==> src/rtl/alu181_nibble_seq.sv <==
// alu181_nibble_seq: runs one 4-bit 74181 slice over NIBBLES cycles, LSB nibble first,
// rippling the slice carry-out back into its carry-in to build a wide ALU operation.
module alu181_nibble_seq #(
    parameter int unsigned NIBBLES = 4
) (
    input  logic                 clk,
    input  logic                 rst_n,
    input  logic                 req_valid,
    output logic                 req_ready,
    input  logic [4*NIBBLES-1:0] req_a,
    input  logic [4*NIBBLES-1:0] req_b,
    input  logic [3:0]           req_s,
    input  logic                 req_m,
    input  logic                 req_cnb,
    output logic [3:0]           alu_a,
    output logic [3:0]           alu_b,
    output logic [3:0]           alu_s,
    output logic                 alu_m,
    output logic                 alu_cnb,
    input  logic [3:0]           alu_f,
    input  logic                 alu_cn4b,
    input  logic                 alu_aeb,
    output logic                 resp_valid,
    input  logic                 resp_ready,
    output logic [4*NIBBLES-1:0] resp_f,
    output logic                 resp_cn4b,
    output logic                 resp_aeb
);

    localparam int unsigned W  = 4 * NIBBLES;
    localparam int unsigned IW = (NIBBLES > 1) ? $clog2(NIBBLES) : 1;

    typedef enum logic [1:0] {
        ST_IDLE = 2'd0,
        ST_RUN  = 2'd1,
        ST_DONE = 2'd2
    } state_t;

    state_t          state;
    state_t          state_nxt;
    logic [IW-1:0]   idx;
    logic [W-1:0]    a_reg;
    logic [W-1:0]    b_reg;
    logic [3:0]      s_reg;
    logic            m_reg;
    logic            carry_reg;
    logic            aeb_acc;
    logic            accept;
    logic            last_nib;
    logic [IW+1:0]   nib_lsb;

    assign accept   = (state == ST_IDLE) && req_valid;
    assign last_nib = (idx == IW'(NIBBLES - 1));
    assign nib_lsb  = {idx, 2'b00};

    // State register; reset aborts any in-flight operation
    always_ff @(posedge clk or negedge rst_n) begin
        if (!rst_n) begin
            state <= ST_IDLE;
        end else begin
            state <= state_nxt;
        end
    end

    // Next-state logic; requests are only looked at in IDLE
    always_comb begin
        state_nxt = state;
        case (state)
            ST_IDLE: if (req_valid)  state_nxt = ST_RUN;
            ST_RUN:  if (last_nib)   state_nxt = ST_DONE;
            ST_DONE: if (resp_ready) state_nxt = ST_IDLE;
            default: state_nxt = ST_IDLE;
        endcase
    end

    // Handshake flags and slice drive; slice is idle (carry-in negated) outside RUN
    always_comb begin
        req_ready  = 1'b0;
        resp_valid = 1'b0;
        alu_a      = 4'h0;
        alu_b      = 4'h0;
        alu_s      = 4'h0;
        alu_m      = 1'b0;
        alu_cnb    = 1'b1;
        case (state)
            ST_IDLE: req_ready = 1'b1;
            ST_RUN: begin
                alu_a   = a_reg[nib_lsb +: 4];
                alu_b   = b_reg[nib_lsb +: 4];
                alu_s   = s_reg;
                alu_m   = m_reg;
                alu_cnb = carry_reg;
            end
            ST_DONE: resp_valid = 1'b1;
            default: ;
        endcase
    end

    // Operand latch, nibble index, carry chain and result capture
    always_ff @(posedge clk or negedge rst_n) begin
        if (!rst_n) begin
            idx       <= '0;
            a_reg     <= '0;
            b_reg     <= '0;
            s_reg     <= 4'h0;
            m_reg     <= 1'b0;
            carry_reg <= 1'b1;
            aeb_acc   <= 1'b1;
            resp_f    <= '0;
            resp_cn4b <= 1'b1;
            resp_aeb  <= 1'b0;
        end else if (accept) begin
            a_reg     <= req_a;
            b_reg     <= req_b;
            s_reg     <= req_s;
            m_reg     <= req_m;
            carry_reg <= req_cnb;
            idx       <= '0;
            aeb_acc   <= 1'b1;
        end else if (state == ST_RUN) begin
            resp_f[nib_lsb +: 4] <= alu_f;
            carry_reg            <= alu_cn4b;
            aeb_acc              <= aeb_acc & alu_aeb;
            if (last_nib) begin
                resp_cn4b <= alu_cn4b;
                resp_aeb  <= aeb_acc & alu_aeb;
            end else begin
                idx <= idx + IW'(1);
            end
        end
    end

endmodule
==> config.mk <==
export PLATFORM = asap7
export DESIGN_NAME = alu181_nibble_seq
export DESIGN_NICKNAME = d
export VERILOG_FILES = /design/src/rtl/alu181_nibble_seq.sv
export SDC_FILE = /design/constraint.sdc
export NUM_CORES = 1
export LEC_CHECK = 0
export ABC_AREA = 0
export BUFFER_PORTS_ARGS = -buffer_cell BUFx2_ASAP7_75t_R
export CAP_MARGIN = 30
export CORE_MARGIN = 1.5
export CORE_UTILIZATION = 30
export CORNER = TC
export DETAILED_ROUTE_END_ITERATION = 10
export PLACE_DENSITY = 0.63
export SETUP_SLACK_MARGIN = 15.0
export SLEW_MARGIN = 20
export SYNTH_ARGS = -nofsm -noshare
export SYNTH_HDL_FRONTEND = slang
export SYNTH_SLANG_ARGS = --single-unit
==> constraint.sdc <==
# times in ps, capacitances in fF
create_clock -name clk -period 480 [get_ports clk]
set_input_delay 72 -clock clk [delete_from_list [all_inputs] [get_ports clk]]
set_output_delay 72 -clock clk [all_outputs]
set_load 5 [all_outputs]
# After elaboration in Yosys (flattened, before gate mapping)
# Cells that the tools add are included.
[classes]
add_sub_neg = 2
eq_ne = 7
shift = 4
n_mux = 19
n_bitwise = 2
n_reduce_logical = 7
[ops]
columns = ["operator", "n"]
rows = [
  ["16-bit by 5-bit indexed part select with 4-bit output", 2],
  ["16-bit bitwise mux", 1],
  ["4-bit by 6-bit variable shift with 16-bit output, first input constant", 1],
  ["4-bit by 6-bit indexed part select with 16-bit output", 1],
  ["2-bit 2-to-1 mux", 6],
  ["4-bit 2-to-1 mux", 3],
  ["1-bit 2-to-1 mux", 8],
  ["2-bit inequality test, second input constant", 4],
  ["4-bit negation with 6-bit output", 1],
  ["2-bit one-hot mux with 3 select lines", 1],
  ["3-bit AND reduction", 2],
  ["2-bit equality test, second input constant", 2],
  ["2-bit AND reduction", 2],
  ["2-bit by 1-bit adder with 2-bit output, second input constant", 1],
  ["2-bit by 1-bit equality test with 1-bit output, second input constant", 1],
  ["2-bit zero test", 1],
  ["2-bit nonzero test", 1],
  ["1-bit bitwise AND", 1],
  ["1-bit logical AND", 1],
  ["1-bit NOT", 1],
]
[word_totals]
reg_bits = 61
output_inout_bits = 34

# Longest topological paths before layout
# Gate-level depths: netlist (run 1).
[depth]
ltp_word = 4
depth_mapped = 5

# Least setup slack after synthesis (run 1)
# Ideal clock, no wire load.
[synth_path]
path_type = "reg-to-output"
startpoint = "register idx[1]"
endpoint = "output alu_a[3]"
arrival_ps = 189.3
t_required_ps = 408.0
setup_slack_ps = 218.7
path_stages_with_launch = 5
path_buffers = 2
cell_sequence = "DFFASRHQNx1 BUFx6f BUFx3 OA211x2 OA21x2"
[synth_between]
elab_chain_cells = 2
[synth_lines]
columns = ["element", "line", "source"]
rows = [
  ["start: declaration", "41", "logic [IW-1:0] idx;"],
  ["start signal: assignment", "128", "idx <= idx + IW'(1);"],
  ["16-bit by 5-bit indexed part select with 4-bit output", "88", "alu_a = a_reg[nib_lsb +: 4];"],
  ["4-bit 2-to-1 mux", "85", "case (state)"],
  ["end: declaration", "15", "output logic [3:0] alu_a,"],
]
# No other way between the ends.

# Worst setup path after layout (run 1)
[layout_path]
startpoint = "register state[0]"
endpoint = "output alu_s[0]"
[layout_between]
elab_chain_cells = 2
[layout_lines]
columns = ["element", "line", "source"]
rows = [
  ["start: declaration", "39", "state_t state;"],
  ["start signal: assignment", "61", "state <= state_nxt;"],
  ["2-bit by 1-bit equality test with 1-bit output", "85", ""],
  ["4-bit 2-to-1 mux", "85", ""],
  ["end: declaration", "17", "output logic [3:0] alu_s,"],
]
# No other way between the ends.

==> results_dict.tcl, run 1 <==
set metrics [dict create \
    period_needed_ps 440 \
    finalSetupTns_ps 0 \
    hp-start "req_a[9]" \
    peakVddDrop_mv 2.75 \
    drive_above_1_share_pct 41.3 \
    fin_skew_ps 3.81 \
    grt_max_degree 40 \
    clkLatencyLatePin_ps 62 \
    die_area_um2 236 \
    dieWidth_um 15.4 \
    core-area_um2 150 \
    overflow 0 \
    drc_errors 0 \
    critPathLaunch "state[0]" \
    fp-row-count 45 \
    clock_path_buffers 2 \
    crit_type "flip-flop to primary output" \
    r2r_end "b_reg[15]" \
    synth.area.top_cells "DFFASRHQNx1 50%, AO21x2 10%, NOR2x1 8.2%, OA211x2 4.1%, INVx1 3.7%" \
    n_antenna_cell 0 \
    dpl_worst_slack_ps 113 \
    cts.sink_count 61 \
    synth_area_um2 45.8 \
    cts_resized 0 \
    grtUsageTotal_pct 5.33 \
    io_buffers 81 \
    relSlewSlack_pct 45.1 \
    area_growth_pct 23.1 \
    synthDistinctLibCells 29 \
    avgRoutedWirePerCell_um 1.85 \
    final_cell_area_um2 56.4 \
    rsz0062_at_grt "false" \
    required_ps 408 \
    drtPass1Iterations 2 \
    endpoint "alu_s[0]" \
    grt_pass1_vias 3100 \
    worst_pin_slew_ps 176 \
    setup.worst_path.start_class "flip-flop" \
    setup_ws_ps 39.7 \
    cts.htree.levels 3 \
    reg2regPathDepth 4 \
    yosys_warnings 1 \
    antenna_left 0 \
    hold_viol 0 \
    viasPerCell 6.00 \
    initial_core_util_pct 30.6 \
    setup_viol 0 \
    numCtsBuffers 9 \
    grt_pass1_wl_um 1540 \
    dp_hpwl_um 731 \
    fin_nets 488 \
    r2r-start "state[0]" \
    cts_root_buf "BUFx4" \
    place.gp.congestion 0.530 \
    netlist.area_leader.share_pct 50.4 \
    syn_avg_cell_area_um2 0.150 \
    vias 3208 \
    status "completed" \
    p_per_area_nw_per_um2 16300 \
    place_area_um2 54.6 \
    holdBufCountCts 0 \
    drt_wl_total_um 988 \
    cts_tree "built" \
    io_pins 82 \
    finalCritPeriodShare_pct 91.7 \
    cp_data_arrival_time_ps 368 \
    drt-initial-drc-count 92 \
    leakagePower_nw 35.2 \
    reg2reg_slack_ps 148 \
    hp-class "primary input to flip-flop" \
    die-height_um 15.4 \
    synth_area_leader_cell "DFFASRHQNx1" \
    end_kind "primary output" \
    cp_max_fo 20 \
    cap_viol_max_count 0 \
    max_freq_mhz 2270 \
    path_clk_slew_ps 21 \
    cts_setup_buffers 0 \
    synth_cells 305 \
    ys_ff_latch 61 \
    slew_violations 0 \
    seq_area_frac_synth_pct 50.4 \
]
## metal layers
metal / part of all wire (%) / vias to the layer above / wire (um) / GRT usage (%)
M6: 0 / 0 / 0 / 0
M3: 43 / 193 / 426 / 9.47
M7: 0 / - / 0 / 0
M1: - / 1230 / - / -
M4: 11 / 53 / 113 / 2.71
M2: 40 / 1732 / 393 / 11.7
M5: 5.5 / 0 / 54 / 2.48
## final cells by class
type	count	area (um^2)
Inverter	41	1.85
Fill cell	793	93.2
Timing Repair Buffer	87	6.55
Tie cell	61	2.67
Sequential cell	61	23.1
Clock buffer	14	1.65
Tap cell	90	2.62
Clock inverter	2	0.160
Multi-Input combinational cell	179	17.8
## stage by stage
step / std cells / hold WS (ps) / utilization, % / total power, mW
floorplan: 365 / 45.3 / - / 0.757
CTS: 535 / 27.9 / 37.7 / 0.931
global route: 535 / 25.1 / 37.7 / 0.962
finish: 535 / 31.0 / 37.7 / 0.922
detailed placement: 519 / 70.2 / 36.5 / 0.813
global placement: 519 / 69.7 / 36.5 / 0.809
## power breakdown
| part | switching, mW | internal (mW) |
|---|---|---|
| clock | 0.0546 | 0.0636 |
| sequential | 0.0571 | 0.255 |
| combinational | 0.269 | 0.222 |
| total | 0.381 | 0.541 |
## synth_stat cells (all sizes together)
cell type and n:
BUF 23, INV 41, TIEHI 1, AND5 9
AO21 53, OA31 1, AOI21 2, OR3 3
NAND2 19, AO32 1, OA21 12, AND3 2
DFFASRHQN 61, NOR2 43, OR4 2, OR5 4
OA211 16, OR2 1, AND4 7, AOI211 1
AND2 3
## cells in the final DEF (no fill, tap or decap), types with 3 or more instances in the layout
cell type,netlist,routed
DFFASRHQNx1,61,61
NAND2x1,19,19
BUFx3,10,4
OA21x2,12,12
AO21x2,45,45
AND4x1,7,7
AO21x1,8,8
BUFx2,4,83
INVx1,39,39
OR3x1,3,3
NOR2x1,43,43
TIEHIx1,1,61
AND5x1,9,9
BUFx4,0,9
OA211x2,16,16
AND2x2,3,3
OR5x1,4,4
## cells by family after synthesis
logic type | after synthesis | share of synthesized area (%)
simple gates | 93 | 18.9
compound gates | 86 | 19.9
buf+inv | 64 | 10.7
flops | 61 | 50.4
other cells | 1 | 0.0954
## critical path, cell delays in order, from the launching register on
cell,delay (ps)
DFFASRHQNx1,94
INVx1,75
NAND2x1,74
NOR2x1,25
BUFx2,33
## worst min-delay path by stage
stage	depth (start not counted)	slack, ps	endpoint
6_report	2	31	a_reg[9]
5_1_grt	2	25	a_reg[9]
4_1_cts	2	28	a_reg[9]
3_5_place_dp	2	70	aeb_acc
3_3_place_gp	2	70	aeb_acc
2_1_floorplan	0	45	aeb_acc
Power figures use the tool's default switching activity.
==> run 2, diff against run 1 <==
Settings changed: CORE_UTILIZATION 30 to 59, PLACE_DENSITY 0.63 to 0.95.
==> run 2 against run 1 <==
Clock skew increased by 1.4 ps. Critical path depth stayed put. Maximum frequency is 0.60% higher. Register-to-register slack gained 5 ps. Final area down 2.2%. Global-route usage increased by 2.8 points. Sequential share of layout area up 0.93 points. Highest routed layer unchanged.
==> results_dict.tcl, run 2 (synthesis results as in run 1) <==
set metrics [dict create \
    place.gp.congestion 0.533 \
    clkLatencyLatePin_ps 61 \
    cts_setup_buffers 0 \
    grt_pass1_vias 3044 \
    hold_viol 0 \
    cts_resized 0 \
    cp_data_arrival_time_ps 366 \
    antenna_left 0 \
    setup.worst_path.start_class "flip-flop" \
    core-area_um2 76.0 \
    clock_path_buffers 2 \
    overflow 0 \
    postLayoutCoreUtil_pct 72.5 \
    rsz0062_at_grt "false" \
    r2r_end "a_reg[15]" \
    setup_ws_ps 42.3 \
    setup_viol 0 \
    grtUsageTotal_pct 8.16 \
    whs_path_depth 2 \
    layout_common_cells "92 x BUFx2, 61 x DFFASRHQNx1, 61 x TIEHIx1, 45 x AO21x2, 43 x NOR2x1" \
    hp-start "req_m" \
    io_buffers 81 \
    die_area_um2 140 \
    dp_hpwl_um 666 \
    slew_violations 0 \
    drt-initial-drc-count 127 \
    finalSetupTns_ps 0 \
    cp_max_fo 20 \
    fin_nets 486 \
    path_clk_slew_ps 32 \
    die-height_um 11.8 \
    num-fill-cells 391 \
    cap_viol_max_count 0 \
    fp-row-count 32 \
    regArea_um2 23.1 \
    drc_errors 0 \
    worst_pin_slew_ps 191 \
    viasPerCell 6.39 \
    multiInputGateArea_um2 17.8 \
    r2r-start "state[1]" \
    crit_type "flip-flop to primary output" \
    peakVddDrop_mv 4.88 \
    avgRoutedWirePerCell_um 1.79 \
    grt_max_degree 81 \
    relSlewSlack_pct 40.4 \
    grt_pass1_wl_um 1450 \
    fin_skew_ps 5.25 \
    end_kind "primary output" \
    holdBufCountCts 0 \
    area_growth_pct 20.3 \
    max_freq_mhz 2280 \
    vias 3241 \
    leakagePower_nw 34.3 \
    drt_wl_total_um 910 \
    p_per_area_nw_per_um2 16400 \
    cts_tree "built" \
    n_antenna_cell 0 \
    reg2regPathDepth 4 \
    cts_root_buf "BUFx2" \
    required_ps 408 \
    reg2reg_slack_ps 153 \
    finalCritPeriodShare_pct 91.2 \
    final_common_cell "BUFx2" \
    numCtsBuffers 9 \
    drtPass1Iterations 2 \
    drive_above_1_share_pct 41.1 \
    cts.htree.levels 3 \
    period_needed_ps 438 \
    cts.sink_count 61 \
    dpl_worst_slack_ps 121 \
    status "completed" \
    initial_core_util_pct 60.3 \
    io_pins 82 \
    holdPathEnd "m_reg" \
    dieWidth_um 11.8 \
    hp-class "primary input to flip-flop" \
]
## run 2: how the worst max path moves through the flow
stage | startpoint | to | slack, ps | depth (start not counted)
after floorplan | idx[1] | alu_a[3] | 219 | 4
after global placement | state[0] | alu_s[3] | 132 | 4
after detailed placement | state[0] | alu_s[0] | 121 | 4
after CTS | state[0] | alu_s[0] | 49 | 4
after global routing | state[0] | alu_s[0] | 31 | 4
final | state[0] | alu_m | 42 | 4
## run 2: where the power goes
group,internal [mW],switching (mW)
combinational,0.220,0.262
sequential,0.254,0.0647
clock,0.0488,0.0538
## run 2: critical path: stages, from the launching register on
cell and delay (ps):
DFFASRHQNx1 98, INVx1 76, NAND2x1 74, NOR2x1 21, BUFx2 32
## run 2: layout make-up
class | instances | share of cell area, %
multi-input cells | 179 | 32.2
repair buffers | 85 | 11.4
well taps | 64 | 3.38
flip-flops and latches | 61 | 41.9
clock inverters | 2 | 0.291
inverters | 41 | 3.36
clock buffers | 14 | 2.51
tie cells | 61 | 4.84
## run 2: per-stage QoR
step                instance area [um^2]  total power, mW  std cells  hold WS (ps)
finish                              55.2            0.904        507          27.7
global placement                    53.6            0.795        491          69.8
global route                        55.2            0.934        507          22.0
CTS                                 55.2            0.904        507          26.6
detailed placement                  53.6            0.804        491          70.1
floorplan                           48.5            0.757        365          45.3
## run 2: per-layer routing
metal / vias to the layer above / track usage [%] / wire length, um
M2: 1718 / 17.6 / 316
M7: - / 0 / 0
M6: 0 / 0 / 0
M5: 0 / 4.17 / 69
M4: 62 / 3.18 / 100
M1: 1226 / - / -
M3: 235 / 15.5 / 423
==> run 3, diff against run 2 <==
Settings changed: CORE_UTILIZATION 59 to 55, PLACE_DENSITY 0.95 to 0.84.
Clock period 480 ps to 410 ps, I/O delays scaled along.
==> run 3 against run 2 <==
Clock skew shrank 0.24 ps. Wire length down 3.6%. Count of clock-buffer cells in the layout is the same. Hold slack worse by 13 ps. Register-to-register slack lost 26 ps. Die area up 5.4%. Sequential cell count is the same. Clock power up 21%. Critical path depth stayed put. Core utilization fell by 3.5 points. Sequential share of layout area fell by 0.48 points. Critical path type unchanged. Largest cell class unchanged.
==> results_dict.tcl, run 3 (synthesis results as in run 1) <==
set metrics [dict create \
    internal-power_mw 0.624 \
    cap_viol_max_count 0 \
    total_power_mw 1.07 \
    finalCritPeriodShare_pct 86.7 \
    holdBufCountCts 0 \
    setup.worst_path.start_class "flip-flop" \
    cts.htree.levels 3 \
    pwr-share-seq_pct 33.3 \
    overflow 0 \
    swShare_pct 41.5 \
    path_clk_slew_ps 31 \
    clkLatencyLatePin_ps 61 \
    crit_type "flip-flop to primary output" \
    cts.sink_count 61 \
    viasPerCell 6.12 \
    worst_pin_slew_ps 131 \
    core-area_um2 80.8 \
    cp_data_arrival_time_ps 294 \
    grt_max_degree 35 \
    required_ps 349 \
    drive_above_1_share_pct 41.7 \
    numCtsBuffers 9 \
    reg2regPathDepth 4 \
    fin_nets 491 \
    cp_max_fo 13 \
    area_growth_pct 21.7 \
    peakVddDrop_mv 5.27 \
    period_needed_ps 355 \
    die_area_um2 147 \
    drtPass1Iterations 4 \
    place.gp.congestion 0.522 \
    die-height_um 12.1 \
    slew_violations 0 \
    grt_pass1_wl_um 1400 \
    grtUsageTotal_pct 7.30 \
    layout_common_cells "91 x BUFx2, 61 x DFFASRHQNx1, 61 x TIEHIx1, 45 x AO21x2, 43 x NOR2x1" \
    postLayoutCoreUtil_pct 69.0 \
    finalSetupTns_ps 0 \
    io_buffers 81 \
    drt-initial-drc-count 155 \
    relSlewSlack_pct 59.0 \
    switchingPower_mw 0.443 \
    setup_ws_ps 54.7 \
    hold_viol 0 \
    end_kind "primary output" \
    clock_path_buffers 2 \
    drt_wl_total_um 877 \
    p_per_area_nw_per_um2 19100 \
    dpl_worst_slack_ps 101 \
    pwr-share-comb_pct 54.9 \
    fin_skew_ps 5.01 \
    rsz0062_at_grt "false" \
    dp_hpwl_um 666 \
    leakagePower_nw 35.2 \
    avgRoutedWirePerCell_um 1.71 \
    io_pins 82 \
    cts_tree "built" \
    grt_pass1_vias 2923 \
    cts_resized 0 \
    hp-class "primary input to asynchronous set/reset pin" \
    power_frac_clock_pct 11.7 \
    drc_errors 0 \
    status "completed" \
    cts_root_buf "BUFx2" \
    setup_viol 0 \
    dieWidth_um 12.1 \
    fp-row-count 33 \
    max_freq_mhz 2810 \
    antenna_left 0 \
    final_common_cell "BUFx2" \
    initial_core_util_pct 56.7 \
    vias 3147 \
    n_antenna_cell 0 \
]
[run 3: area by class of cell]
class                      count  area (um^2)
clock buffer                  14         1.49
multi-input combinational    179         17.8
fill                         441         25.0
inverter                      41         1.85
timing repair buffer          90         6.81
clock inverter                 2        0.146
tie                           61         2.67
tap                           66         1.92
sequential                    61         23.1
[run 3: final timing paths]
path,to,start,slack (ps)
worst max-delay path,alu_a[0],idx[0],55
worst min-delay path,resp_f[7],rst_n,15
max in group asynchronous,b_reg[6],rst_n,280
worst max register to register,carry_reg,state[0],126
min in group clk,b_reg[12],req_b[12],17
worst min register to register,resp_f[4],resp_f[4],68
[run 3: power by group through the flow]
stage	combinational [mW]	clock (mW)	sequential, mW
floorplan	0.532	0	0.354
global placement	0.577	0	0.364
detailed placement	0.583	0	0.365
CTS	0.584	0.126	0.360
global route	0.615	0.132	0.361
finish	0.587	0.125	0.356
[run 3: timing repair]
item / CTS / global route
hold endpoints to repair: 0 / 0
setup buffers: 0 / 1
endpoints found under the setup margin: 0 / 8
[run 3: metal layers]
layer  GRT usage (%)  up-vias  wire length, um
M4              2.99       55              100
M1                 -     1236                -
M6                 0        0                0
M2              16.0     1661              319
M7                 0        -                0
M3              13.2      195              393
M5              4.07        0               64
[run 3: stage by stage]
stage | hold WS (ps) | instances | cell area (um^2)
6_report | 14.6 | 514 | 55.8
3_3_place_gp | 69.9 | 497 | 54.1
5_1_grt | 10.9 | 514 | 55.8
2_1_floorplan | 34.8 | 365 | 48.5
3_5_place_dp | 70.0 | 497 | 54.1
4_1_cts | 15.7 | 513 | 55.7
[run 3: worst max-delay path: stages (launching register included)]
cell	delay, ps
DFFASRHQNx1	92
BUFx3	44
OA211x2	44
OA21x2	24
BUFx2	27
